### src/rtl/cnt_share_ctrl.sv
// cnt_share_ctrl
//   Shares one bounded up-counter between two requesters. Arbitration is
//   round-robin. Each grant runs one count sequence from LO to HI, pulses
//   done, and then releases the counter. If the owner drops its request
//   during the sequence, the run is aborted and aborted pulses instead.
//
//   Optional build macro: CNT_RUN_STATS_EN adds saturating per-requester
//   counters of completed sequences (runs0, runs1).
//
// Ports
//   clk      rising-edge clock
//   rst      synchronous reset, active-high
//   req      [1:0] level request per requester
//   pause    freezes counting while running
//   gnt      [1:0] one-hot grant, zero when not busy
//   owner    index of the granted requester (valid while busy)
//   busy     high while a sequence is running or completing
//   count    [WIDTH-1:0] counter value, LO when idle
//   done     one-cycle pulse on sequence completion
//   aborted  one-cycle pulse when the owner drops req mid-run
//   runs0/1  [7:0] completed-sequence counts (CNT_RUN_STATS_EN only)
//
// state  | meaning
// IDLE   | counter parked at LO, waiting for a request
// RUN    | owner granted, counting LO..HI (pause freezes)
// DONE   | one-cycle completion, count at HI, done high
module cnt_share_ctrl #(
  parameter int WIDTH = 4,
  parameter int LO    = 3,
  parameter int HI    = 12
) (
  input  logic             clk,
  input  logic             rst,
  input  logic [1:0]       req,
  input  logic             pause,
  output logic [1:0]       gnt,
  output logic             owner,
  output logic             busy,
  output logic [WIDTH-1:0] count,
  output logic             done,
  output logic             aborted
`ifdef CNT_RUN_STATS_EN
  ,
  output logic [7:0]       runs0,
  output logic [7:0]       runs1
`endif
);

  localparam logic [WIDTH-1:0] LO_V = WIDTH'(LO);
  localparam logic [WIDTH-1:0] HI_V = WIDTH'(HI);

  typedef enum logic [1:0] {
    S_IDLE,
    S_RUN,
    S_DONE
  } state_t;

  state_t state;
  logic   last_owner;
  logic   winner;

  // A lone request wins outright; when both requesters ask at once,
  // the one that did not hold the counter last time gets it.
  always_comb begin
    winner = ~last_owner;
    if (req == 2'b01) begin
      winner = 1'b0;
    end else if (req == 2'b10) begin
      winner = 1'b1;
    end
  end

  always_ff @(posedge clk) begin
    if (rst) begin
      state      <= S_IDLE;
      count      <= LO_V;
      gnt        <= 2'b00;
      owner      <= 1'b0;
      busy       <= 1'b0;
      done       <= 1'b0;
      aborted    <= 1'b0;
      last_owner <= 1'b1;
`ifdef CNT_RUN_STATS_EN
      runs0      <= 8'd0;
      runs1      <= 8'd0;
`endif
    end else begin
      done    <= 1'b0;
      aborted <= 1'b0;
      case (state)
        S_IDLE: begin
          count <= LO_V;
          if (req != 2'b00) begin
            state      <= S_RUN;
            gnt        <= winner ? 2'b10 : 2'b01;
            owner      <= winner;
            busy       <= 1'b1;
            last_owner <= winner;
          end
        end
        S_RUN: begin
          // Losing the owner's request outranks both pause and completion.
          if (!req[owner]) begin
            state   <= S_IDLE;
            count   <= LO_V;
            gnt     <= 2'b00;
            busy    <= 1'b0;
            aborted <= 1'b1;
          end else if (!pause) begin
            if (count == HI_V) begin
              state <= S_DONE;
              done  <= 1'b1;
`ifdef CNT_RUN_STATS_EN
              if (!owner && runs0 != 8'd255) begin
                runs0 <= runs0 + 8'd1;
              end
              if (owner && runs1 != 8'd255) begin
                runs1 <= runs1 + 8'd1;
              end
`endif
            end else begin
              count <= count + WIDTH'(1);
            end
          end
        end
        S_DONE: begin
          state <= S_IDLE;
          count <= LO_V;
          gnt   <= 2'b00;
          busy  <= 1'b0;
        end
        default: begin
          state <= S_IDLE;
          count <= LO_V;
          gnt   <= 2'b00;
          busy  <= 1'b0;
        end
      endcase
    end
  end

endmodule

### config.mk
export PLATFORM = asap7
export DESIGN_NAME = cnt_share_ctrl
export DESIGN_NICKNAME = d
export VERILOG_FILES = /design/src/rtl/cnt_share_ctrl.sv
export SDC_FILE = /design/constraint.sdc
export NUM_CORES = 1
export LEC_CHECK = 0
export BUFFER_PORTS_ARGS = -buffer_cell BUFx2_ASAP7_75t_R
export CAP_MARGIN = 15
export CORE_AREA = 1 1 5.1 5.3
export CORNER = WC
export CTS_BUF_LIST = BUFx8_ASAP7_75t_R
export DETAILED_ROUTE_END_ITERATION = 10
export DIE_AREA = 0 0 6.1 6.3
export PLACE_DENSITY = 0.84
export SLEW_MARGIN = 20
export SYNTH_ARGS = -nofsm -noshare
export SYNTH_HDL_FRONTEND = slang
export SYNTH_SLANG_ARGS = --single-unit
### constraint.sdc
# times in ps, capacitances in fF
create_clock -name clk -period 425 [get_ports clk]
set_input_delay 85 -clock clk [delete_from_list [all_inputs] [get_ports clk]]
set_output_delay 85 -clock clk [all_outputs]
set_load 0.5 [all_outputs]
### asap7_excerpts/config.mk
# Some lines of asap7/config.mk
# A value set with ?= is a default, which the design's own settings replace.
export DONT_USE_CELLS          = *x1p*_ASAP7* *xp*_ASAP7*
export DONT_USE_CELLS          += SDF* ICG*
export MIN_ROUTING_LAYER       ?= M2
export MIN_CLK_ROUTING_LAYER   ?= M4
export MAX_ROUTING_LAYER       ?= M7
### asap7_excerpts/tech.lef
# Some lines of asap7/lef/asap7_tech_1x_201209.lef
LAYER M2
  TYPE ROUTING ;
  DIRECTION HORIZONTAL ;
  WIDTH 0.018 ;
  PITCH 0.045 0.036 ;
END M2
LAYER M3
  TYPE ROUTING ;
  DIRECTION VERTICAL ;
  PITCH 0.036 ;
  WIDTH 0.018 ;
END M3
LAYER M4
  TYPE ROUTING ;
  DIRECTION HORIZONTAL ;
  PITCH 0.048 ;
  WIDTH 0.024 ;
END M4
LAYER M5
  TYPE ROUTING ;
  DIRECTION VERTICAL ;
  PITCH 0.048 ;
  WIDTH 0.024 ;
END M5
LAYER M6
  TYPE ROUTING ;
  DIRECTION HORIZONTAL ;
  PITCH 0.064 ;
  WIDTH 0.032 ;
END M6
LAYER M7
  TYPE ROUTING ;
  DIRECTION VERTICAL ;
  PITCH 0.064 ;
  WIDTH 0.032 ;
  TYPE ROUTING ;
  DIRECTION VERTICAL ;
END M7
# Some lines of asap7/lef/asap7sc7p5t_28_R_1x_220121a.lef
SITE asap7sc7p5t
  CLASS CORE ;
  SIZE 0.054 BY 0.270 ;
END asap7sc7p5t
### asap7_excerpts/setRC.tcl
# Some lines of asap7/setRC.tcl
# kohm/um and fF/um, for estimates until the routed wires are extracted.
set_layer_rc -layer M2 -resistance 4.62311E-02 -capacitance 1.84542E-01
set_layer_rc -layer M3 -resistance 3.63251E-02 -capacitance 1.53955E-01
set_layer_rc -layer M4 -resistance 2.03083E-02 -capacitance 1.89434E-01
set_layer_rc -layer M5 -resistance 1.93005E-02 -capacitance 1.71593E-01
set_layer_rc -layer M6 -resistance 1.18619E-02 -capacitance 1.76146E-01
set_layer_rc -layer M7 -resistance 1.25311E-02 -capacitance 1.47030E-01
set_wire_rc -signal -resistance 3.23151E-02 -capacitance 1.73323E-01
set_wire_rc -clock -resistance 5.13971E-02 -capacitance 1.44549E-01
### asap7_excerpts/cells.lib
/* An excerpt, not the whole library; the values are those that the flow read. It holds, for a
   selection of cell families, the type with the most instances after synthesis of the first run. It
   also covers part of the worst setup path after layout of the first run. Some of that path's arcs
   have their delay table, in full. Where several tables fit an arc's edges, the slowest sets its
   delay; tables that set no delay on this path are left out. All files have the units and
   conditions of the first. Other cells, attributes and tables are omitted. */
/* asap7/lib/NLDM/asap7sc7p5t_AO_RVT_SS_nldm_211120.lib.gz */
library (asap7sc7p5t_AO_RVT_SS_nldm_211120) {
  delay_model : table_lookup;
  capacitive_load_unit (1,ff);
  leakage_power_unit : "1pW";
  time_unit : "1ps";
  voltage_unit : "1V";
  input_threshold_pct_fall : 50;
  input_threshold_pct_rise : 50;
  nom_temperature : 100;
  nom_voltage : 0.63;
  output_threshold_pct_fall : 50;
  output_threshold_pct_rise : 50;
  slew_lower_threshold_pct_fall : 10;
  slew_lower_threshold_pct_rise : 10;
  slew_upper_threshold_pct_fall : 90;
  slew_upper_threshold_pct_rise : 90;
  operating_conditions (PVT_0P63V_100C) {
    process : 1;
    temperature : 100;
    voltage : 0.63;
  }
  cell (AO21x1_ASAP7_75t_R) {
    area : 0.08748;
    leakage_power () {
      value : 1595.57;
    }
    pin (Y) {
      direction : output;
      function : "(A1 * A2) + (B)";
    }
    pin (A1) {
      direction : input;
      capacitance : 0.514506;
    }
    pin (A2) {
      direction : input;
      capacitance : 0.528252;
    }
    pin (B) {
      direction : input;
      capacitance : 0.529141;
    }
  }
}
/* asap7/lib/NLDM/asap7sc7p5t_INVBUF_RVT_SS_nldm_220122.lib.gz */
library (asap7sc7p5t_INVBUF_RVT_SS_nldm_211120) {
  cell (INVx1_ASAP7_75t_R) {
    area : 0.04374;
    leakage_power () {
      value : 707.158;
    }
    pin (Y) {
      direction : output;
      function : "!A";
    }
    pin (A) {
      direction : input;
      capacitance : 0.578766;
    }
  }
}
/* asap7/lib/NLDM/asap7sc7p5t_OA_RVT_SS_nldm_211120.lib.gz */
library (asap7sc7p5t_OA_RVT_SS_nldm_211120) {
  lu_table_template (delay_template_7x7_x1) {
    variable_1 : input_net_transition;
    variable_2 : total_output_net_capacitance;
  }
  cell (OA21x2_ASAP7_75t_R) {
    area : 0.10206;
    pin (Y) {
      direction : output;
      function : "(A1 * B) + (A2 * B)";
      timing () {
        related_pin : "B";
        timing_sense : positive_unate;
        timing_type : combinational;
        when : "(A1 * !A2)";
        cell_fall (delay_template_7x7_x1) {
          index_1 ("5, 10, 20, 40, 80, 160, 320");
          index_2 ("1.44, 2.88, 5.76, 11.52, 23.04, 46.08, 92.16");
          values ( \
            "24.9467, 29.4352, 37.1554, 51.5044, 79.5731, 135.442, 246.97", \
            "26.643, 31.1295, 38.8608, 53.213, 81.2857, 137.155, 248.69", \
            "30.3804, 34.8714, 42.6134, 56.975, 85.0518, 140.928, 252.465", \
            "37.3183, 41.8519, 49.6834, 63.9772, 92.1073, 147.991, 259.507", \
            "47.5286, 52.336, 60.3197, 74.8555, 102.922, 158.789, 270.358", \
            "60.8769, 66.2162, 74.7021, 89.465, 117.649, 173.489, 284.991", \
            "77.9815, 84.0129, 93.2655, 108.562, 136.915, 192.841, 304.463" \
          );
        }
      }
    }
    pin (A1) {
      direction : input;
      capacitance : 0.513005;
    }
    pin (A2) {
      direction : input;
      capacitance : 0.542924;
    }
    pin (B) {
      direction : input;
      capacitance : 0.531608;
    }
  }
}
/* asap7/lib/NLDM/asap7sc7p5t_SEQ_RVT_SS_nldm_220123.lib */
library (asap7sc7p5t_SEQ_RVT_SS_nldm_220123) {
  cell (DFFHQNx1_ASAP7_75t_R) {
    area : 0.2916;
    leakage_power () {
      value : 3148.24;
    }
    pin (QN) {
      direction : output;
      function : "IQN";
    }
    pin (CLK) {
      direction : input;
      capacitance : 0.446638;
    }
    pin (D) {
      direction : input;
      capacitance : 0.524726;
    }
    ff (IQN,IQNN) {
      clocked_on : "CLK";
      next_state : "!D";
    }
  }
}
/* asap7/lib/NLDM/asap7sc7p5t_SIMPLE_RVT_SS_nldm_211120.lib.gz */
library (asap7sc7p5t_SIMPLE_RVT_SS_nldm_211120) {
  lu_table_template (delay_template_7x7_x1) {
    variable_1 : input_net_transition;
    variable_2 : total_output_net_capacitance;
  }
  cell (NAND2x1_ASAP7_75t_R) {
    area : 0.08748;
    pin (Y) {
      direction : output;
      function : "(!A) + (!B)";
      timing () {
        related_pin : "A";
        timing_sense : negative_unate;
        timing_type : combinational;
        cell_fall (delay_template_7x7_x1) {
          index_1 ("5, 10, 20, 40, 80, 160, 320");
          index_2 ("0.72, 1.44, 2.88, 5.76, 11.52, 23.04, 46.08");
          values ( \
            "10.402, 13.6025, 19.934, 32.554, 57.7606, 108.158, 208.919", \
            "12.0322, 15.2586, 21.6163, 34.2424, 59.4611, 109.865, 210.637", \
            "14.6827, 18.1063, 24.5065, 37.1576, 62.3612, 112.783, 213.525", \
            "18.3263, 22.4295, 29.7093, 42.6, 67.7948, 118.3, 218.948", \
            "23.3257, 28.7459, 37.6811, 52.6073, 78.271, 128.941, 229.611", \
            "28.8695, 36.6375, 48.7152, 67.6634, 98.083, 150.588, 250.867", \
            "33.6787, 45.0014, 62.3365, 88.6727, 127.749, 188.975, 294.827" \
          );
        }
      }
    }
    pin (A) {
      direction : input;
      capacitance : 0.924899;
    }
    pin (B) {
      direction : input;
      capacitance : 0.924444;
    }
  }
  cell (NOR2x1_ASAP7_75t_R) {
    area : 0.08748;
    leakage_power () {
      value : 1352.53;
    }
    pin (Y) {
      direction : output;
      function : "(!A * !B)";
    }
    pin (A) {
      direction : input;
      capacitance : 0.940205;
    }
    pin (B) {
      direction : input;
      capacitance : 0.955654;
    }
  }
}
=== Word level (Yosys, flattened, before mapping) ===
Index checks and enable logic that the tools add are counted.

* $add $sub $neg: 1
* Magnitude comparators: 1
* Equal/unequal tests: 8
* Mux-type cells: 18
* Bitwise gates (word level): 5
* Reduce and logical (&&, ||, !) cells: 9

{| class="wikitable"
|+ Operators with widths
! cell !! count
|-
| 2-bit 2-to-1 mux || 7
|-
| 1-bit 2-to-1 mux || 8
|-
| 2-bit case mux with 2 select lines || 2
|-
| 3-bit != test, second input constant || 2
|-
| 2-bit AND reduction || 3
|-
| 1-bit NOT || 5
|-
| 4-bit by 1-bit adder with 4-bit output, second input constant || 1
|-
| 2-bit by 1-bit == test with 1-bit output, second input constant || 2
|-
| 4-bit == test, second input constant || 1
|-
| 2-bit != test, second input constant || 2
|-
| 4-bit OR reduction || 1
|-
| 3-bit AND reduction || 1
|-
| 3-bit OR reduction || 1
|-
| 2-bit == test, second input constant || 1
|-
| 2-bit logical NOT || 1
|-
| 1-bit by 2-bit less-than comparator with 1-bit output, second input constant || 1
|-
| 1-bit case mux with 2 select lines || 1
|-
| 2-bit nonzero test || 1
|-
| 2-bit OR reduction || 1
|}

* Flip-flop bits (word level): 13
* Input bits: 5
* Output and inout port bits: 10
* Word-level logic and storage cells: 50

=== Depth between registers and ports, before layout ===
Gate-level depths: netlist of the first run.

* Depth in word-level cells: 6
* Mapped depth: 5

=== Least setup slack after synthesis of the first run ===
Ideal clock, no wire load.

* Kind: reg2reg
* Start: reg owner
* End: reg count[0]
* Setup time: 10.1 ps
* Arrival: 278.5 ps
* Required time: 414.9 ps
* Path slack: 136.4 ps
* Stages on the path, launching flop included: 6
* Buffers on the path: 1
* Cell sequence: DFFHQNx1 -> NAND2x1 -> OA21x2 -> OR4x1 -> BUFx6f -> OR3x1

* Longest elaborated chain between the ends: 4

{| class="wikitable"
|+ RTL lines
! what !! RTL line !! source
|-
| start, declared || 37 || <nowiki>output logic owner,</nowiki>
|-
| start signal, assigned || 96 || <nowiki>owner <= winner;</nowiki>
|-
| 1-bit 2-to-1 mux (implied by the code) (2 in a row) || 103 || <nowiki>if (!req[owner]) begin</nowiki>
|-
| 1-bit NOT (no line) || -- ||
|-
| 3-bit OR reduction (no line) || -- ||
|-
| end signal, assigned || 122 || <nowiki>count <= count + WIDTH'(1);</nowiki>
|-
| end, declared || 39 || <nowiki>output logic [WIDTH-1:0] count,</nowiki>
|}

Every way passes these cells. The select of a mux whose other input is x is not followed.
A chain may end at the register's enable or synchronous reset.

=== Worst setup path after layout of the first run ===
Ends and elaborated chain as after synthesis.

=== Cells and area after synthesis of the first run, for the excerpt's cell types ===
{| class="wikitable"
|+ Instances and area
! cell !! count !! total area (um^2)
|-
| INVx1 || 15 || 0.656
|-
| DFFHQNx1 || 13 || 3.791
|-
| NOR2x1 || 6 || 0.525
|-
| AO21x1 || 5 || 0.437
|-
| OA21x2 || 2 || 0.204
|-
| NAND2x1 || 2 || 0.175
|-
| other types (13) || 25 || 2.697
|-
| all cells || 68 || 8.486
|}

=== Slew, load and delay along the final worst setup path of the first run ===
Loads are pin plus wire capacitance. Wire resistance can move a delay away from a plain table lookup.

* Kind: reg2reg
* Clock arrival at the launching flip-flop: 60.4 ps

{| class="wikitable"
|+ Arcs
! cell !! pins !! edges !! input wire delay (ps) !! input slew (ps) !! load capacitance (fF) !! cell delay (ps) !! arrival at the output (ps)
|-
| DFFHQNx1 || CLK to QN || rise to rise || 0.0 || 17.8 || 3.60 || 98.9 || 159.3
|-
| NAND2x1 || A to Y || rise to fall || 0.3 || 69.8 || 0.68 || 21.8 || 181.3
|-
| OA21x2 || B to Y || fall to fall || 0.1 || 18.7 || 1.19 || 29.1 || 210.5
|-
| OR4x1 || D to Y || fall to fall || 0.0 || 17.4 || 9.79 || 112.1 || 322.6
|-
| OR3x1 || A to Y || fall to fall || 1.7 || 117.9 || 0.69 || 64.1 || 388.4
|}

* Arrival: 388.4 ps
* Required time: 480.8 ps
* Path slack: 92.3 ps

==> results by group, run 1 <==
Power and ir drop
  – Leak: 0.125 uW
  – Power per Cell Area: 6610 nW/um2
  – Worst vdd ir: 1.62 mV

STA
  – Hold Vio Cnt, Final: 0
  – Max_slew headroom: 53.1%
  – Worst Skew: 2.28 ps
  – Tcrit/Tclk final: 78.3%
  – Setup TNS: 0 ps
  – F_max: 3010 MHz
  – Final min period: 333 ps
  – Endpoints failing setup: 0
  – RSZ-0062 raised after global routing: false
  – Worst Tran Pin Value: 150 ps
  – Fin. max-slew vios: 0

Detailed routing
  – Routed M2 length: 53 um
  – DR vias/cell: 4.97
  – Detailed Route WL: 134 um
  – Final antenna-violating net count: 0
  – 1st-iter DRT viols: 13
  – M3 Routed Length: 62 um
  – Routed M4 length: 12 um
  – Detailed Routing Iterations Pass 1: 2
  – Via count: 572
  – DRC viols: 0
  – Drt wl/cell: 1.17 um

Clocking
  – Post-CTS setup buffer count: 0
  – Root buffer cell: BUFx8
  – Hold_buf cts: 0
  – Clk buf depth: 2
  – Worst-path clk slew: 18 ps
  – Clk Latency, worst-skew pair: 61 ps
  – CTS sink cnt: 13
  – CTS tree: built
  – H-tree levels: 1
  – Inserted Clock Buffers: 3
  – Gates resized, CTS repair: 0

Die
  – Rows: 15
  – Die width: 6.10 um
  – Die H: 6.30 um
  – IO Count: 15
  – Die ar.: 38.4 um2
  – Initial Util: 51.7%
  – Core Box Area: 16.4 um2

Worst setup path
  – Crit path cell chain: NAND2x1, OA21x2, OR4x1, OR3x1
  – Critical path type: reg2reg
  – Max incr delay on CP: 112 ps
  – Worst path slowest cell: OR4x1
  – Startpoint types: flip-flop
  – Worst EP required: 481 ps
  – Worst Path Arrival: 388 ps
  – CP endpoint kind: flip-flop
  – Worst-path fanout max: 10

Hold path
  – HP Class: in2reg

Yosys
  – Mapped Area: 8.49 um2
  – Top_reg_cell synth: DFFHQNx1
  – Syn. warnings: 1
  – Largest area contributor in the netlist: DFFHQNx1
  – Yosys cell types: 19
  – Synthesized Nets: 73
  – Number of synthesized register bits: 13
  – Syn Area/Cell: 0.125 um2
  – Asr flop ratio synth: 0%
  – Top cells by area, synth: DFFHQNx1, INVx1, NOR2x1, AO21x1, OAI21x1
  – Cell count after synthesis: 68
  – Yosys top cell area share: 44.7%
  – Post-synthesis sequential area ratio: 44.7%
  – Most frequent cell after synthesis: INVx1
  – Top post-synthesis cells by count: INVx1, DFFHQNx1, NOR2x1

Finish
  – Layout Area Growth over Synthesis: 27.3%
  – Share of cells above drive strength 1: 31.8%
  – Non-filler cells, final: 115
  – N_diodes: 0
  – Final #Nets: 91

GRT
  – GRT overflow: 0
  – First-pass GRT wire length: 227 um
  – Number of global-route vias before repair: 600
  – Total track usage: 4.64%
  – Largest net degree at the start of global routing: 11

Place
  – Routability cong.: 0.511
  – Port Buf Inserts: 14
  – Dpl hpwl: 106 um
  – DP Cell Count: 111

Flow run
  – Max-cap violations: 0

Outcome
  – Status: finished, final reports clean
[area by class of cell]
cell class                      instances  area (um2)
Sequential cell                        13        3.79
Clock inverter                          1      0.0437
Clock buffer                            3       0.525
Inverter                               16       0.714
Fill cell                              99        5.60
Timing Repair Buffer                   14        1.02
Tap cell                               30       0.875
Multi-Input combinational cell         38        3.83
[placed cells by master, fill, tap and decap left out, types with 2 or more instances in the layout]
cell,netlist,routed
NOR2x1,6,6
OA21x2,2,2
AND2x2,2,2
BUFx2,0,14
OAI22x1,2,2
AND4x1,2,2
OR2x2,3,3
DFFHQNx1,13,13
AO21x1,5,5
OR3x1,4,4
NAND2x1,2,2
AND3x1,2,2
BUFx8,0,3
INVx1,15,16
XNOR2x2,2,2
OAI21x1,3,3
[routing by layer]
layer	up-vias	track usage, %	part of all wire (%)
M5	0	2.29	4.5
M6	0	0	0
M1	251	-	-
M4	10	2.87	9.0
M7	-	0	0
M3	24	8.95	46
M2	287	8.76	40
[report_power, final]
| part | internal (uW) | total, uW | leakage (uW) | switching (uW) |
|---|---|---|---|---|
| logic | 5.08 | 9.60 | 0.0779 | 4.44 |
| registers | 31.1 | 32.9 | 0.0366 | 1.76 |
| clock network | 19.1 | 28.9 | 0.0103 | 9.82 |
[logic make-up after synthesis]
group                     synth area share (%)
and+or+nand+nor                           24.6
xor gates and xnor gates                  3.78
DFF                                       44.7
buffers and inverters                     10.1
AOI/OAI and AO/OA                         16.8
[worst max-delay path, delay by kind of cell, from the launching register on]
family / cells / cell delay [ps]
DFF: 1 / 99
AOI/OAI and AO/OA: 1 / 29
and+or+nand+nor: 3 / 198
[registers in the layout, indices dropped and copies added, names as in the netlist]
register	cells
count	4
state	2
owner	1
aborted	1
busy	1
last_owner	1
gnt	2
done	1
[per-stage QoR]
step	setup slack (ps)	hold WS (ps)	area [um2]	utilization, %	total power (uW)
after floorplan	136	78.3	8.49	-	40.8
after global routing	85.1	71.9	10.8	65.9	72.8
after detailed placement	66.4	81.5	10.2	62.4	43.4
after global placement	71.2	81.3	10.2	62.4	43.3
final	92.3	68.0	10.8	65.9	71.4
after CTS	93.2	68.8	10.8	65.9	71.4
[final timing paths]
kind | from | end | slack, ps | cells after the start
worst max register to register | owner | count[0] | 92 | 4
worst min-delay path | rst | aborted | 68 | 3
worst min register to register | gnt[1] | gnt[1] | 81 | 1
worst max-delay path | owner | count[0] | 92 | 4
(Power assumes the default switching activity.)
==> inputs of run 2 (changes only) <==
--- a/config.mk
+++ b/config.mk
@@ -5,14 +5,15 @@
 export SDC_FILE = /design/constraint.sdc
 export NUM_CORES = 1
 export LEC_CHECK = 0
+export ABC_AREA = 1
 export BUFFER_PORTS_ARGS = -buffer_cell BUFx2_ASAP7_75t_R
 export CAP_MARGIN = 15
-export CORE_AREA = 1 1 5.1 5.3
+export CORE_MARGIN = 1
+export CORE_UTILIZATION = 56
 export CORNER = WC
 export CTS_BUF_LIST = BUFx8_ASAP7_75t_R
 export DETAILED_ROUTE_END_ITERATION = 10
-export DIE_AREA = 0 0 6.1 6.3
-export PLACE_DENSITY = 0.84
+export PLACE_DENSITY = 0.88
 export SLEW_MARGIN = 20
 export SYNTH_ARGS = -nofsm -noshare
 export SYNTH_HDL_FRONTEND = slang
==> constraint.sdc (replaced) <==
# times in ps, capacitances in fF
create_clock -name clk -period 310 [get_ports clk]
set_input_delay 62 -clock clk [delete_from_list [all_inputs] [get_ports clk]]
set_output_delay 62 -clock clk [all_outputs]
set_load 0.5 [all_outputs]
==> results by group, run 2 <==
Clocking
  – Clk buf depth: 2 (unchanged)
  – Post-CTS setup buffer count: 0 (unchanged)
  – Clk Latency, worst-skew pair: 61 ps (about the same)
  – Hold_buf cts: 0 (unchanged)
  – Gates resized, CTS repair: 0 (unchanged)
  – Root buffer cell: BUFx8
  – H-tree levels: 1 (unchanged)
  – CTS sink cnt: 13 (unchanged)
  – Inserted Clock Buffers: 3 (unchanged)
  – CTS tree: built
  – Worst-path clk slew: 18 ps (about the same)

Worst setup path
  – Delay-heaviest family, CP: buffers and inverters
  – Crit path cell chain: BUFx2, INVx1, BUFx2
  – CP endpoint kind: output port
  – Worst-path fanout max: 4 (-6)
  – CP Buf/Inv Count: 3 (+3)
  – Worst EP required: 248 ps (-233 ps)
  – Critical path type: reg2out
  – WP depth: 3 (-1)
  – Startpoint types: flip-flop
  – Worst path slowest cell: DFFHQNx1
  – Worst reg2reg path depth: 6 (+2)
  – Max incr delay on CP: 84 ps (-28 ps)
  – Worst path most repeated cell: BUFx2
  – R2R Setup Slk: 25 ps (-67 ps)
  – Worst Path Arrival: 235 ps (-153 ps)

STA
  – Worst Skew: 1.65 ps (-0.628 ps)
  – Fin. max-slew vios: 0 (unchanged)
  – Max_slew headroom: 77.6% (+24 points)
  – Final min period: 297 ps
  – Endpoints failing setup: 0 (unchanged)
  – Hold Vio Cnt, Final: 0 (unchanged)
  – Worst Tran Pin Value: 71.8 ps (-78.2 ps)
  – Tcrit/Tclk final: 95.9%
  – WHS: 45.9 ps (-22.1 ps)
  – F_max: 3360 MHz
  – Setup TNS: 0 ps (unchanged)
  – RSZ-0062 raised after global routing: false

Power and ir drop
  – Clock power share: 39.0% (-1.5 points)
  – Leak: 0.138 uW (+11%)
  – Post-route total power: 102 uW (+43%)
  – Power per Cell Area: 8480 nW/um2 (+28%)
  – Int Power: 76.2 uW (+38%)
  – Flop pwr share: 43.4% (-2.7 points)
  – Worst vdd ir: 3.23 mV (+99%)
  – Combinational power share: 17.6% (+4.2 points)
  – Sw frac: 25.1% (+2.6 points)
  – Net switching power: 25.6 uW (+60%)

Yosys
  – Yosys cell types: 18 (-1)
  – Yosys top cell area share: 40.1% (-4.6 points)
  – Largest area contributor in the netlist: DFFHQNx1
  – Synthesized Nets: 82 (+12%)
  – Mapped Area: 9.46 um2 (+12%)
  – Cell count after synthesis: 77 (+13%)
  – Top post-synthesis cells by count: INVx1, DFFHQNx1, AOI21x1, NAND2x1, OAI21x1
  – Most frequent cell after synthesis: INVx1
  – Number of synthesized register bits: 13 (unchanged)
  – Asr flop ratio synth: 0% (unchanged)
  – Top cells by area, synth: DFFHQNx1, AOI21x1, OAI21x1, INVx1, NAND2x1
  – Top_reg_cell synth: DFFHQNx1
  – Syn Area/Cell: 0.123 um2 (-1.5%)
  – Syn. warnings: 1 (unchanged)
  – Post-synthesis sequential area ratio: 40.1% (-4.6 points)

Place
  – Port Buf Inserts: 14 (unchanged)
  – Routability cong.: 0.497 (-2.8%)
  – Dpl hpwl: 109 um (+2.9%)

Detailed routing
  – DRC viols: 0 (unchanged)
  – Drt wl/cell: 1.10 um (-5.9%)
  – Detailed Route WL: 137 um (+2.2%)
  – DR vias/cell: 5.10 (+2.5%)
  – Final antenna-violating net count: 0 (unchanged)
  – Detailed Routing Iterations Pass 1: 2 (unchanged)
  – 1st-iter DRT viols: 8 (-5)
  – Via count: 637 (+11%)

GRT
  – GR Layer Usage M2: 9.76% (+0.99 points)
  – Number of global-route vias before repair: 612 (+2.0%)
  – Largest net degree at the start of global routing: 8 (-3)
  – GR peak layer: M2
  – M4 global-route usage: 4.13% (+1.3 points)
  – First-pass GRT wire length: 233 um (+2.6%)
  – M3 Resource Use GR: 9.53% (+0.58 points)
  – Total track usage: 5.56% (+0.92 points)
  – GRT overflow: 0 (unchanged)

Finish
  – Max reg flops: 4 (unchanged)
  – Final #Nets: 103 (+13%)
  – Biggest register: count
  – Sequential Area: 3.79 um2 (unchanged)
  – Biggest regs: count: 4 flops, gnt: 2 flops, state: 2 flops
  – Layout Area Growth over Synthesis: 27.0%
  – Most frequent cells in the layout: BUFx2, INVx1, DFFHQNx1
  – Number of fill cells in the layout: 76 (-23%)
  – N_diodes: 0 (unchanged)
  – Share of cells above drive strength 1: 34.0% (+2.3 points)
  – Multi-input logic area: 4.71 um2 (+23%)
  – Most common cell after layout, fill and taps aside: BUFx2

Die
  – Initial Util: 61.8% (+10 points)
  – Die H: 6.11 um (-3.0%)
  – Rows: 14 (-1)
  – Die ar.: 37.3 um2 (-2.9%)
  – Die width: 6.11 um (+0.16%)
  – Core Box Area: 15.3 um2 (-6.7%)
  – IO Count: 15 (unchanged)

Hold path
  – Hold Path Depth: 3 (unchanged)
  – HP Class: in2reg

Outcome
  – Status: finished, final reports clean

Flow run
  – Max-cap violations: 0 (unchanged)
==> run 2: area by class of cell <==
cell class,instances,share of cell area (%)
clock inverters,1,0.364
multi-input cells,45,39.2
well taps,28,6.80
inverters,18,7.40
repair buffers,17,10.3
clock buffers,3,4.37
flip-flops and latches,13,31.6
==> run 2: metal layers <==
metal	part of all wire, %	routed length (um)
M2	35	48
M3	43	59
M4	13	18
M5	7.3	10
M6	0	0
M7	0	0
==> run 2: worst paths after layout <==
path / to / start
max: count[2] / count[2]
min: aborted / req[0]
max reg2reg: busy / owner
min reg2reg: last_owner / last_owner
==> run 2: cells by family after synthesis <==
logic type	Yosys count	share of synthesized area (%)
and+or+nand+nor	27	27.6
xor gates and xnor gates	1	1.69
AOI/OAI and AO/OA	16	19.1
DFF	13	40.1
adders and majority gates	1	1.39
buffers and inverters	19	10.2
==> run 2: metrics by stage <==
| step | utilization (%) | cell area (um2) | std cells | setup slack (ps) |
|---|---|---|---|---|
| after floorplan | - | 9.46 | 77 | 22.6 |
| after global placement | 74.8 | 11.4 | 121 | 28.9 |
| after detailed placement | 74.8 | 11.4 | 121 | 24.4 |
| after CTS | 78.5 | 12.0 | 125 | 10.1 |
| after global routing | 78.5 | 12.0 | 125 | 6.54 |
| final | 78.5 | 12.0 | 125 | 12.6 |
==> run 2: power groups by stage <==
stage	clock [uW]	sequential [uW]	combinational, uW
4_1_cts	40.1	44.3	18.0
2_1_floorplan	0	45.4	13.5
5_1_grt	42.1	44.3	18.9
6_report	39.7	44.2	17.9
3_3_place_gp	0	45.4	17.6
3_5_place_dp	0	45.4	17.9
==> run 2: tightest hold or removal path: cells and delay by family <==
family,cells,cell delay [ps]
simple gates,2,41
buf+inv,1,23
